File: src/rtl/prog_clock_divider_pkg.sv
// Shared constants and helpers for the programmable clock divider.
// Reset values and divisor saturation live here so channels agree.
package prog_clock_divider_pkg;

  localparam int   MIN_DIV        = 2;
  localparam logic RST_CLK_OUT    = 1'b0;
  localparam logic RST_TICK       = 1'b0;
  localparam logic RST_ACK        = 1'b0;
  localparam logic RST_PEND_VALID = 1'b0;

  // Clamp a requested divisor so the active value is never 0 or 1.
  function automatic logic [31:0] sat(input logic [31:0] x);
    return (x < 32'(MIN_DIV)) ? 32'(MIN_DIV) : x;
  endfunction

endpackage

File: src/rtl/prog_clock_divider.sv
// Runtime-programmable clock divider with tick and load handshake.
// Build option: PROG_CLOCK_DIVIDER_RESTART_EN applies loads at once.
module prog_clock_divider
  import prog_clock_divider_pkg::*;
#(
  parameter int WIDTH       = 8,
  parameter int DEFAULT_DIV = 10
) (
  input  logic             clk,
  input  logic             rst_n,
  input  logic             en,
  input  logic [WIDTH-1:0] div_i,
  input  logic             load_i,
  output logic             clk_out,
  output logic             tick_o,
  output logic             load_ack_o,
  output logic [WIDTH-1:0] div_act_o
);

  localparam logic [WIDTH-1:0] ONE     = WIDTH'(1);
  localparam logic [WIDTH-1:0] RST_DIV = WIDTH'(DEFAULT_DIV);

  logic [WIDTH-1:0] r_cnt;
  logic [WIDTH-1:0] r_n_act;
  logic [WIDTH-1:0] r_pend;
  logic             r_pend_valid;
  logic             r_clk_out;
  logic             r_tick;
  logic             r_ack;

  logic [WIDTH-1:0] w_half;
  logic [WIDTH-1:0] w_div_sat;
  logic             w_wrap;
  logic             w_high;

  assign w_half    = r_n_act >> 1;
  assign w_div_sat = WIDTH'(sat(32'(div_i)));
  assign w_wrap    = (r_cnt == (r_n_act - ONE));
  assign w_high    = (r_cnt < w_half);

`ifdef PROG_CLOCK_DIVIDER_RESTART_EN

  // Count and restart the phase whenever a divisor is loaded.
  always_ff @(posedge clk or negedge rst_n) begin
    if (!rst_n) begin
      r_cnt        <= '0;
      r_clk_out    <= RST_CLK_OUT;
      r_tick       <= RST_TICK;
      r_ack        <= RST_ACK;
      r_n_act      <= RST_DIV;
      r_pend       <= '0;
      r_pend_valid <= RST_PEND_VALID;
    end else begin
      r_tick <= 1'b0;
      r_ack  <= 1'b0;
      if (en && (load_i || r_pend_valid)) begin
        r_n_act      <= load_i ? w_div_sat : r_pend;
        r_pend_valid <= 1'b0;
        r_cnt        <= '0;
        r_clk_out    <= 1'b0;
        r_ack        <= 1'b1;
      end else if (en) begin
        r_clk_out <= w_high;
        r_cnt     <= w_wrap ? '0 : r_cnt + ONE;
        r_tick    <= w_wrap;
      end else if (load_i) begin
        // Frozen: hold the load until the first enabled edge.
        r_pend       <= w_div_sat;
        r_pend_valid <= 1'b1;
      end
    end
  end

`else

  // Count, and swap in a pending divisor only at a period wrap.
  always_ff @(posedge clk or negedge rst_n) begin
    if (!rst_n) begin
      r_cnt        <= '0;
      r_clk_out    <= RST_CLK_OUT;
      r_tick       <= RST_TICK;
      r_ack        <= RST_ACK;
      r_n_act      <= RST_DIV;
      r_pend       <= '0;
      r_pend_valid <= RST_PEND_VALID;
    end else begin
      r_tick <= 1'b0;
      r_ack  <= 1'b0;
      if (en) begin
        r_clk_out <= w_high;
        r_cnt     <= w_wrap ? '0 : r_cnt + ONE;
        r_tick    <= w_wrap;
        if (w_wrap && r_pend_valid) begin
          r_n_act      <= r_pend;
          r_pend_valid <= 1'b0;
          r_ack        <= 1'b1;
        end
      end
      // A load on the apply edge refills pend for the next wrap.
      if (load_i) begin
        r_pend       <= w_div_sat;
        r_pend_valid <= 1'b1;
      end
    end
  end

`endif

  assign clk_out    = r_clk_out;
  assign tick_o     = r_tick;
  assign load_ack_o = r_ack;
  assign div_act_o  = r_n_act;

endmodule

File: config.mk
export PLATFORM = ihp-sg13g2
export DESIGN_NAME = prog_clock_divider
export DESIGN_NICKNAME = d
export VERILOG_FILES = /design/src/rtl/prog_clock_divider_pkg.sv /design/src/rtl/prog_clock_divider.sv
export SDC_FILE = /design/constraint.sdc
export NUM_CORES = 1
export LEC_CHECK = 0
export BUFFER_PORTS_ARGS = -buffer_cell sg13g2_buf_2
export CAP_MARGIN = 20
export CORE_UTILIZATION = 61
export DETAILED_ROUTE_END_ITERATION = 7
export PLACE_DENSITY = 0.86
export SYNTH_ARGS = -nofsm -noshare
export SYNTH_HDL_FRONTEND = slang
export SYNTH_SLANG_ARGS = --single-unit
File: constraint.sdc
create_clock -name clk -period 3.4 [get_ports clk]
set_input_delay 0.34 -clock clk [delete_from_list [all_inputs] [get_ports clk]]
set_output_delay 0.34 -clock clk [all_outputs]
set_load 0.05 [all_outputs]
## Word-level counts from Yosys, hierarchy flattened

Index checks and enable logic that the tools add are counted.
W data, S select, Z words.

| storage, ports and cells | value |
|---|---|
| bits in registers | 28 |
| output and inout bits | 11 |

| operators by class | value |
|---|---|
| add/subtract/negate cells | 2 |
| $lt $le $gt $ge | 2 |
| equality and inequality tests | 1 |
| muxes and demuxes | 8 |
| reduce and logical (&&, ||, !) cells | 5 |

Operators by type and width:

| operator | number |
|---|---|
| $mux W8 | 2 |
| $add A8 B1 Y8 const B | 1 |
| $eq A8 B8 Y1 | 1 |
| $lt A8 B2 Y1 const B | 1 |
| $lt A8 B7 Y1 | 1 |
| $sub A8 B1 Y8 const B | 1 |
| $mux W1 | 6 |
| $reduce_and A2 Y1 | 2 |
| $reduce_bool A2 Y1 | 2 |
| $logic_and A1 B1 Y1 | 1 |

## Longest topological paths before layout

Gate-level depths: netlist of run 1.

| logic depth | value |
|---|---|
| depth after elaboration | 6 |
| mapped depth | 8 |
| gate-level depth less buffers | 6 |

## Worst setup path after synthesis of run 1

OpenSTA, ideal clock, no wires.

| timing path | value |
|---|---|
| kind | reg2reg |
| start point | register r_n_act[0] (netlist: div_act_o[0]) |
| end point | register r_n_act[4] (netlist: div_act_o[4]) |
| setup time | 0.122 ns |
| arrival | 1.281 ns |
| data required time | 3.278 ns |
| setup slack | 1.997 ns |
| stages on the path, launching flop included | 8 |
| path buffers | 1 |
| period minus slack after synthesis | 1.403 ns |
| cell sequence | dfrbpq_1 nand2b_1 nor4_2 mux2_1 a22oi_1 nand3_1 buf_4 mux2_1 |

| between the ends | value |
|---|---|
| cells in the longest elaborated chain, start to end | 4 |

Ends and longest elaborated chain:

| what | line | source |
|---|---|---|
| from (decl) | prog_clock_divider.sv:24 | `logic [WIDTH-1:0] r_n_act;` |
| from (signal assigned) | prog_clock_divider.sv:94 | `r_n_act <= r_pend;` |
| $sub A8 B1 Y8 | prog_clock_divider.sv:38 | `assign w_wrap = (r_cnt == (r_n_act - ONE));` |
| $eq A8 B8 Y1 | prog_clock_divider.sv:38 |  |
| $logic_and A1 B1 Y1 | prog_clock_divider.sv:93 | `if (w_wrap && r_pend_valid) begin` |
| $reduce_and A2 Y1 (no line) | -- |  |

Every way passes these cells.
A chain may end at the register's enable or synchronous reset.

## Final worst setup path of run 1

| timing path | value |
|---|---|
| start point | register r_n_act[0] (netlist: div_act_o[0]) |
| end point | register r_n_act[2] (netlist: div_act_o[2]) |

The elaborated chain is that of the path after synthesis.

==> results of run 1 <==
==> state kept, by name, summed over array words and instances, names as in the netlist <==
name / flops
r_cnt: 8
load_ack_o: 1
div_act_o: 8
clk_out: 1
tick_o: 1
r_pend: 8
r_pend_valid: 1
==> path summary, 6_finish.rpt <==
check / start / endpoint / cells after the start
max: div_act_o[0] / div_act_o[2] / 7
max in group asynchronous: rst_n / r_cnt[4] / 2
min: div_i[3] / r_pend[3] / 3
min reg2reg: r_pend[0] / r_pend[0] / 2
min in group asynchronous: rst_n / r_cnt[7] / 1
max reg2reg: div_act_o[0] / div_act_o[2] / 7
==> synth_stat cells (all sizes together) <==
library cell | number | area, um2
xor2 | 5 | 72.6
nand3 | 6 | 54.4
inv | 13 | 70.8
a221oi | 3 | 43.5
nand2b | 7 | 63.5
a21oi | 3 | 27.2
and2 | 2 | 18.1
xnor2 | 8 | 116
mux2 | 16 | 290
or3 | 1 | 12.7
or4 | 1 | 14.5
nand2 | 7 | 50.8
nor4 | 4 | 54.4
nand3b | 3 | 38.1
and3 | 2 | 25.4
a22oi | 6 | 65.1
nor2 | 11 | 79.8
and4 | 1 | 14.5
dfrbpq | 28 | 1370
o21ai | 9 | 81.6
nor3 | 2 | 18.1
nor2b | 3 | 34.5
buf | 6 | 59.9
or2 | 2 | 18.1
==> layout make-up <==
cell class	count	area (um2)	area share
multi-input cells	102	1190	0.406
clock buffers	5	45.4	0.0154
repair buffers	30	258	0.0877
flip-flops and latches	28	1370	0.467
inverters	13	70.8	0.0241
==> per-layer routing <==
| layer | up-vias | GRT usage |
|---|---|---|
| Metal1 | 592 | - |
| Metal2 | 488 | 0.160 |
| Metal3 | 49 | 0.0843 |
| Metal4 | 2 | 0.00423 |
| Metal5 | - | 0 |
==> cell families (layout without fill, tap and decap cells) <==
family	Yosys count	in the layout	share of synthesized area
multiplexers	16	16	0.108
XOR/XNOR	13	13	0.0700
buffers and inverters	19	48	0.0485
AND/OR/NAND/NOR	52	52	0.184
AO/OA/AOI/OAI	21	21	0.0807
flip-flops	28	28	0.509
==> power by group through the flow <==
stage	Clock, mW	Combinational [mW]	Sequential, mW
final	0.0941	0.165	0.557
after global routing	0.108	0.184	0.562
after CTS	0.0970	0.164	0.557
after detailed placement	0	0.163	0.567
after global placement	0	0.156	0.562
after floorplan	0	0.131	0.553
==> worst max-delay path: stages (launching register included) <==
cell	delay (ps)
dfrbpq_1	250
nand2b_1	180
nor4_2	210
mux2_1	220
a22oi_1	120
nand3_1	180
buf_1	200
mux2_1	170
==> through the flow <==
stage          area (um2)  std cells  setup WS (ps)
2_1_floorplan        2700        149           2000
3_3_place_gp         2890        173           1830
3_5_place_dp         2890        173           1780
4_1_cts              2940        178           1730
5_1_grt              2940        178           1630
6_report             2940        178           1750
==> summary.md, run 1 <==
| Metric | Value |
|---|---|
| TritonCTS Buffers | 5 |
| Pint | 625 uW |
| Grt ovf | 0 |
| Slew HR | 0.908 |
| DRT Pass-1 Iters | 4 |
| WL Metal3 | 1760 um |
| Initial core utilization | 0.638 |
| Tapcells | 0 |
| Clk Latency, worst-skew pair | 210 ps |
| Total negative slack | 0 ps |
| Number of max-cap violations | 0 |
| Hold Path Class | in2reg |
| Synth Net Count | 161 |
| Final GP Congestion | around 0.5 |
| Status | complete, no violations |
| Final Hold Vio Count | 0 |
| Required time worst endpoint | approximately 3500 ps |
| Comb power frac | 0.202 |
| Worst-path clk slew | about 90 ps |
| Maximum root-to-sink buffer count | 2 |
| Max-fanout violation count | 0 |
| Final ANT Viol Nets | 0 |
| IO Pins | 23 |
| Data arrival time of the worst path | 1740 ps |
| Final hold slack | 304 ps |
| Vias in the first global route | 1164 |
| Layout Nets | 192 |
| Crit Path Max Fanout | 7 |
| Die Wd | 101 um |
| Ant diodes | 0 |
| Minimum clock period | 1650 ps |
| Initial antenna violation count | 0 |
| H-Tree Depth | 2 |
| Yosys warns | 1 |
| Commonest non-fill, non-tap cell in the layout | dfrbpq_1 |
| Peak VDD IR | 1.71 mV |
| TritonCTS Sinks | 28 |
| Leak | 98.2 nW |
| Most frequent cells in the layout | 28 x dfrbpq_1, 27 x buf_2, 16 x mux2_1, 13 x inv_1, 11 x nor2_1 |
| Setup crit start kind | flip-flop |
| Syn Area/Cell | 18.1 um2 |
| Filler Cells Inserted | 188 |
| Area grow syn2layout | 9.02% |
| Via count | 1131 |
| Overall Global Routing Usage | 0.0594 |
| Seq cells post-synth | 28 |
| Tcrit/Tclk final | 0.486 |
| # port buffers | 22 |
| Endpoint class of the critical path | flip-flop |
| Wire length on Metal2 | approximately 2300 um |
| Switching Share | 0.234 |
| Mapped cell area | 2700 um2 |
| Sequential fraction of design power | 0.683 |
| Final Util | 0.696 |
| Root Buffer | buf_2 |
| Die Height | 101 um |
| Max Used Layer | Metal5 |
| Switching power | 191 uW |
| Core Region | around 4200 um2 |
| Drt via density | 6.35 |
| Netlist cell types | 28 |
| Row cnt | 17 |
| Fraction of layout cells with a size suffix above 1 | 0.169 |
| Final wirelength | 4330 um |
| Post-CTS Hold Fix Bufs | 0 |
| CTS tree | built |
| F_max | 606 MHz |
| P per Cell Area | 278 nW/um2 |
| Resized cells post-CTS | 0 |
| Metal4 WL | 297 um |
| Global-route wire length before repair | 6880 um |
| Synth Instances | 149 |
| Slew Viols, Final | 0 |
| DRC | 0 |
| Worst slew pin tran | 230 ps |
| # setup viols final | 0 |
| Dpl hpwl | 3440 um |
| Wire per inst | ~24 um |
| Largest net degree at the start of global routing | 9 |
| Clk network pwr share | 0.115 |
| Worst Path Class, Setup | reg2reg |
| Reg2reg setup slack | 1750 ps |
| Final Power | ~800 uW |
| Setup bufs post-CTS | 0 |
| Initial DRC count | 84 |
| Worst Skew | 13.0 ps |
| Die area | 10300 um2 |
| Seq/Total Area, Yosys | 0.509 |
| Unrepaired setup endpoints after global routing | no |
No activity file was read; power rests on OpenSTA's default activity.
==> inputs of run 2 (changes only) <==
Settings changed: ABC_AREA set to 1, CORE_UTILIZATION 61 to 51, PLACE_DENSITY 0.86 to 0.77.
Clock period 3.4 ns to 1.5 ns, I/O delays scaled along.
==> run 2 against run 1 <==
Effect of this change:
- first-iteration DRC count is 13% higher
- via count up 16%
- core utilization down 6.9 points
- die area grew 12%
- synthesized area is 0.54% lower
- total power up 140%
- flip-flop and latch count stayed put
- clock power grew to 2.8 times the previous value
- global-route usage about the same
- final cell count up 21%
- final area grew 4.4%
- highest routed layer is now Metal4
==> summary.md, run 2 <==
| Metric | Value |
|---|---|
| Status | complete, no violations (unchanged) |
| Fraction of the mapped netlist area in simple logic gates | 0.296 (was 0.184) |
| Die area | 11600 um2 (was 10300 um2) |
| Reg2reg setup slack | 80 ps (was 1750 ps) |
| Synth Net Count | 191 (was 161) |
| Final Util | 0.627 (was 0.696) |
| Tapcells | 0 (unchanged) |
| Global-route wire length before repair | 7430 um (was 6880 um) |
| Final ANT Viol Nets | 0 (unchanged) |
| Via count | 1313 (was 1131) |
| Hold Crit Depth | 3 (unchanged) |
| Fraction of layout cells with a size suffix above 1 | 0.218 (was 0.169) |
| Top-count cell post-synth | nand2_1 (was dfrbpq_1) |
| Clk Latency, worst-skew pair | 190 ps (was 210 ps) |
| Leak | 130 nW (was 98.2 nW) |
| Row cnt | 18 (was 17) |
| Reg2reg start | div_act_o[1] (was div_act_o[0]) |
| Main synth FF type | dfrbpq_1 (unchanged) |
| Final wirelength | 4680 um (was 4330 um) |
| Slew Viols, Final | 0 (unchanged) |
| Slew HR | 0.898 (was 0.908) |
| Wire per inst | 21.7 um (was 24.3 um) |
| Final GP Congestion | 0.502 (was 0.497) |
| Post-synth top area share | 0.512 (was 0.509) |
| Compound-cell area share of the yosys netlist | 0.0581 (was 0.0807) |
| Hold Path End | r_pend[3] (unchanged) |
| Data arrival time of the worst path | 1500 ps (was 1740 ps) |
| Setup crit start kind | flip-flop (unchanged) |
| Root Buffer | buf_4 (was buf_2) |
| Hold Path Class | in2reg (unchanged) |
| Mapped cell area | 2680 um2 (was 2700 um2) |
| Area leader, netlist | dfrbpq_1 (unchanged) |
| TritonCTS Sinks | 28 (unchanged) |
| Endpoint class of the critical path | flip-flop (unchanged) |
| Seq/Total Area, Yosys | 0.512 (was 0.509) |
| Number of max-cap violations | 0 (unchanged) |
| XOR/XNOR share of the synthesized area | 0.0325 (was 0.0700) |
| Maximum root-to-sink buffer count | 2 (unchanged) |
| P per Cell Area | 628 nW/um2 (was 278 nW/um2) |
| # setup viols final | 0 (unchanged) |
| Most frequent cells in the layout | 36 x nand2_1, 26 x buf_2, 25 x inv_1, 25 x dfrbpq_1, 18 x nor2_1 (was 28 x dfrbpq_1, 27 x buf_2, 16 x mux2_1, 13 x inv_1, 11 x nor2_1) |
| F_max | 704 MHz (was 606 MHz) |
| Seq cells post-synth | 28 (unchanged) |
| Syn Area/Cell | 15.0 um2 (was 18.1 um2) |
| DRT Pass-1 Iters | 4 (unchanged) |
| Die Height | 108 um (was 101 um) |
| # port buffers | 22 (unchanged) |
| R2R Path End | div_act_o[5] (was div_act_o[2]) |
| Reg2Reg Depth | 11 (was 7) |
| Filler Cells Inserted | 256 (was 188) |
| Ant diodes | 0 (unchanged) |
| Overall Global Routing Usage | 0.0591 (was 0.0594) |
| Dpl hpwl | 3670 um (was 3440 um) |
| Post-CTS Hold Fix Bufs | 0 (unchanged) |
| Area grow syn2layout | 14.5% (was 9.02%) |
| Core Region | 4900 um2 (was 4230 um2) |
| Yosys warns | 1 (unchanged) |
| Grt ovf | 0 (unchanged) |
| Worst Skew | 2.17 ps (was 13.0 ps) |
| Die Wd | 108 um (was 101 um) |
| DRC | 0 (unchanged) |
| Minimum clock period | 1420 ps (was 1650 ps) |
| Largest net degree at the start of global routing | 9 (unchanged) |
| Layout Nets | 230 (was 192) |
| Tcrit/Tclk final | 0.947 (was 0.486) |
| Largest family of logic cells by synthesized area | simple AND/OR/NAND/NOR gates (unchanged) |
| Worst slew pin tran | 255 ps (was 230 ps) |
| Worst-path clk slew | 50 ps (was 90 ps) |
| CTS tree | built (unchanged) |
| Worst Path Class, Setup | reg2reg (unchanged) |
| Post-synthesis mux area share | 0.0338 (was 0.108) |
| Largest cells by area after synthesis | dfrbpq_1 51%, nand2_1 11%, nor2_1 5.1%, inv_1 5.1%, nand4_1 4.1% (was dfrbpq_1 51%, mux2_1 11%, xnor2_1 4.3%, o21ai_1 3.0%, nor2_1 3.0%) |
| Initial DRC count | 95 (was 84) |
| Synth Instances | 179 (was 149) |
| Vias in the first global route | 1281 (was 1164) |
| Worst hold start | div_i[3] (unchanged) |
| Post-Place Cells | 208 (was 173) |
| Commonest non-fill, non-tap cell in the layout | nand2_1 (was dfrbpq_1) |
| Final Hold Vio Count | 0 (unchanged) |
| Peak VDD IR | 3.15 mV (was 1.71 mV) |
| TritonCTS Buffers | 5 (unchanged) |
| H-Tree Depth | 2 (unchanged) |
| Required time worst endpoint | 1580 ps (was 3490 ps) |
| Crit Path Max Fanout | 8 (was 7) |
| Initial antenna violation count | 0 (unchanged) |
| Synth cell count leaders | 39 x nand2_1, 28 x dfrbpq_1, 25 x inv_1, 19 x nor2_1, 10 x nand4_1 (was 28 x dfrbpq_1, 16 x mux2_1, 13 x inv_1, 11 x nor2_1, 9 x o21ai_1) |
| Drt via density | 6.08 (was 6.35) |
| IO Pins | 23 (unchanged) |
| Initial core utilization | 0.547 (was 0.638) |
| Max-fanout violation count | 0 (unchanged) |
| Netlist cell types | 26 (was 28) |
| Final non-filler cell total | 216 (was 178) |
| Final Power | 1.93 mW (was 816 uW) |
## run 2: area by class of cell
type	count	area, um2	share of cell area
multi-input cells	121	1140	0.372
clock buffers	5	72.6	0.0236
repair buffers	35	325	0.106
inverters	27	154	0.0502
flip-flops and latches	28	1380	0.449
## run 2: per-stage QoR
stage / TNS (ps) / hold slack, ps / instance area [um2] / worst slack [ps]
5_1_grt: -360 / 107 / 3070 / -40.7
4_1_cts: 0 / 114 / 3000 / 55.0
2_1_floorplan: 0 / 231 / 2680 / 149
3_3_place_gp: 0 / 279 / 2930 / 190
6_report: 0 / 124 / 3070 / 80.1
3_5_place_dp: 0 / 282 / 2930 / 65.3
## run 2: worst max path at each step
stage                            start            to  slack [ps]
after detailed placement  div_act_o[1]      r_cnt[7]          70
after global routing      div_act_o[1]  div_act_o[6]         -40
after floorplan           div_act_o[0]  div_act_o[2]         150
final                     div_act_o[1]  div_act_o[5]          80
after global placement    div_act_o[1]      r_cnt[5]         190
after CTS                 div_act_o[1]      r_cnt[7]          60
## run 2: routing by layer
layer,routed length [um],share of wire,GRT usage,vias up
Metal1,-,-,-,686
Metal2,2510,0.54,0.163,575
Metal3,1780,0.38,0.0798,52
Metal4,395,0.084,0.00426,0
Metal5,0,0,0,-
## run 2: cells by family (layout without fill, tap and decap cells)
group / after synthesis / count (layout)
buffers and inverters: 30 / 67
XOR/XNOR: 6 / 6
AND/OR/NAND/NOR: 94 / 94
AO/OA/AOI/OAI: 16 / 16
multiplexers: 5 / 5
flip-flops: 28 / 28
## run 2: what timing repair did
action | CTS | global route
setup buffers | 0 | 3
hold endpoints to repair | 0 | 0
resized for setup | 0 | 11
setup endpoints to repair | 0 | 17
## run 2: critical path, stage by stage, from the launching register on
cell and delay [ps]:
dfrbpq_2 220, inv_4 40, nor3_2 140, nand3_1 130, buf_4 110, nand2_1 40
nand2_2 50, xnor2_1 100, nor2_2 80, buf_1 170, nand4_1 160, nand2_1 60
## run 2: report_power, final
group / switching [mW] / internal (mW)
Sequential: 0.0937 / 1.17
Clock: 0.142 / 0.123
Combinational: 0.238 / 0.164
==> inputs of run 3 (changes only) <==
Settings changed: CORE_UTILIZATION 51 to 61, PLACE_DENSITY 0.77 to 0.86.
Clock period 1.5 ns to 1.8 ns, I/O delays scaled along.
==> run 3 against run 2 <==
Effect of this change:
- largest cell class unchanged
- non-clock buffer count shrank 3
- final cell count shrank 1.4%
- hold slack gained 17 ps
- first-iteration DRC count grew 22%
- via count shrank 4.2%
- worst setup slack gained 180 ps
- highest routed layer unchanged
- sequential power shrank 17%
==> summary.md, run 3 (synthesis gave the netlist of run 2 again) <==
| Metric | Value |
|---|---|
| Final wirelength | 4480 um (was 4680 um) |
| Final GP Congestion | 0.493 (was 0.502) |
| Tcrit/Tclk final | 0.854 (was 0.947) |
| TritonCTS Buffers | 5 (unchanged) |
| Fraction of layout cells with a size suffix above 1 | 0.160 (was 0.218) |
| Worst Path Class, Setup | reg2reg (unchanged) |
| Initial antenna violation count | 0 (unchanged) |
| Core Region | 4230 um2 (was 4900 um2) |
| Largest net degree at the start of global routing | 9 (unchanged) |
| Initial core utilization | 0.635 (was 0.547) |
| Post-DP Area | 2920 um2 (was 2930 um2) |
| Data arrival time of the worst path | 1630 ps (was 1500 ps) |
| Required time worst endpoint | 1900 ps (was 1580 ps) |
| Vias in the first global route | 1269 (was 1281) |
| Drt via density | 5.91 (was 6.08) |
| Global-route wire length before repair | 7520 um (was 7430 um) |
| Filler Cells Inserted | 196 (was 256) |
| Setup bufs post-CTS | 0 (unchanged) |
| Die Height | 101 um (was 108 um) |
| Wire per inst | 21.0 um (was 21.7 um) |
| Unrepaired setup endpoints after global routing | no |
| Crit Path Max Fanout | 6 (was 8) |
| Maximum root-to-sink buffer count | 2 (unchanged) |
| TritonCTS Sinks | 28 (unchanged) |
| Most frequent cells in the layout | 39 x nand2_1, 28 x dfrbpq_1, 27 x buf_2, 25 x inv_1, 19 x nor2_1 (was 36 x nand2_1, 26 x buf_2, 25 x inv_1, 25 x dfrbpq_1, 18 x nor2_1) |
| Hold Path Class | in2reg (unchanged) |
| Slew HR | 0.891 (was 0.898) |
| Total negative slack | 0 ps (unchanged) |
| IO Pins | 23 (unchanged) |
| Endpoint class of the critical path | flip-flop (unchanged) |
| Max-fanout violation count | 0 (unchanged) |
| Die Wd | 101 um (was 108 um) |
| Slew Viols, Final | 0 (unchanged) |
| Dpl hpwl | 3640 um (was 3670 um) |
| Worst Skew | 3.18 ps (was 2.17 ps) |
| Worst-path clk slew | 70 ps (was 50 ps) |
| Root Buffer | buf_2 (was buf_4) |
| Number of max-cap violations | 0 (unchanged) |
| Area grow syn2layout | 10.8% (was 14.5%) |
| Row cnt | 17 (was 18) |
| Die area | 10300 um2 (was 11600 um2) |
| Final ANT Viol Nets | 0 (unchanged) |
| Fin area | 2970 um2 (was 3070 um2) |
| Worst slew pin tran | 273 ps (was 255 ps) |
| Leak | 95.2 nW (was 130 nW) |
| H-Tree Depth | 2 (unchanged) |
| DRC | 0 (unchanged) |
| Minimum clock period | 1540 ps (was 1420 ps) |
| Resized cells post-CTS | 0 (unchanged) |
| P per Cell Area | 517 nW/um2 (was 628 nW/um2) |
| # port buffers | 22 (unchanged) |
| Via count | 1258 (was 1313) |
| Clk Latency, worst-skew pair | 210 ps (was 190 ps) |
| Ant diodes | 0 (unchanged) |
| Tapcells | 0 (unchanged) |
| # setup viols final | 0 (unchanged) |
| Layout Nets | 227 (was 230) |
| Status | complete, no violations (unchanged) |
| Commonest non-fill, non-tap cell in the layout | nand2_1 (unchanged) |
| Final Hold Vio Count | 0 (unchanged) |
| DRT Pass-1 Iters | 4 (unchanged) |
| Peak VDD IR | 6.06 mV (was 3.15 mV) |
| Grt ovf | 0 (unchanged) |
| Overall Global Routing Usage | 0.0652 (was 0.0591) |
| Initial DRC count | 116 (was 95) |
| Setup crit start kind | flip-flop (unchanged) |
| CTS tree | built (unchanged) |
| F_max | 651 MHz (was 704 MHz) |
| Post-CTS Hold Fix Bufs | 0 (unchanged) |
[run 3: worst paths after layout]
check / to / startpoint / slack, ps / depth (start not counted)
setup / recovery: div_act_o[1] / div_act_o[1] / 260 / 11
hold / removal: r_pend[0] / div_i[0] / 140 / 3
setup reg to reg: div_act_o[1] / div_act_o[1] / 260 / 11
hold reg to reg: r_pend[0] / r_pend[0] / 310 / 2
max in group asynchronous: div_act_o[0] / rst_n / 1180 / 3
min in group asynchronous: r_pend[6] / rst_n / 210 / 1
[run 3: cell type report]
class                   instances  area [um2]  area share
repair buffers                 32         272      0.0916
clock buffers                   5        45.4      0.0153
flip-flops and latches         28        1370       0.462
multi-input cells             121        1130       0.379
inverters                      27         154      0.0519
[run 3: through the flow]
stage               hold WS [ps]  utilization  power (mW)  cells  setup WS (ps)
finish                       141        0.703        1.53    213            263
global route                 126        0.703        1.62    213           74.4
CTS                          135        0.703        1.54    213            287
detailed placement           294        0.692        1.38    208            311
global placement             279        0.692        1.36    208            461
floorplan                    261            -        1.28    179            449
[run 3: where the power goes]
| group | internal (mW) | switching, mW |
|---|---|---|
| combinational | 0.132 | 0.193 |
| sequential | 0.964 | 0.0758 |
| clock | 0.0558 | 0.114 |
| total | 1.15 | 0.382 |
[run 3: layer usage]
layer | GRT usage | routed length [um] | vias up
Metal3 | 0.0833 | 1670 | 51
Metal5 | 0 | 0 | -
Metal1 | - | - | 674
Metal4 | 0.00614 | 268 | 0
Metal2 | 0.187 | 2530 | 533
[run 3: critical path, stage by stage, from the launching register on]
cell and delay [ps]:
dfrbpq_1 290, inv_4 50, nor3_2 100, nand3_1 180, nor2_1 110, nand2_1 90
nand3_1 50, nor2b_2 120, nand3_1 160, buf_1 160, nand2_1 60, nand2_1 60
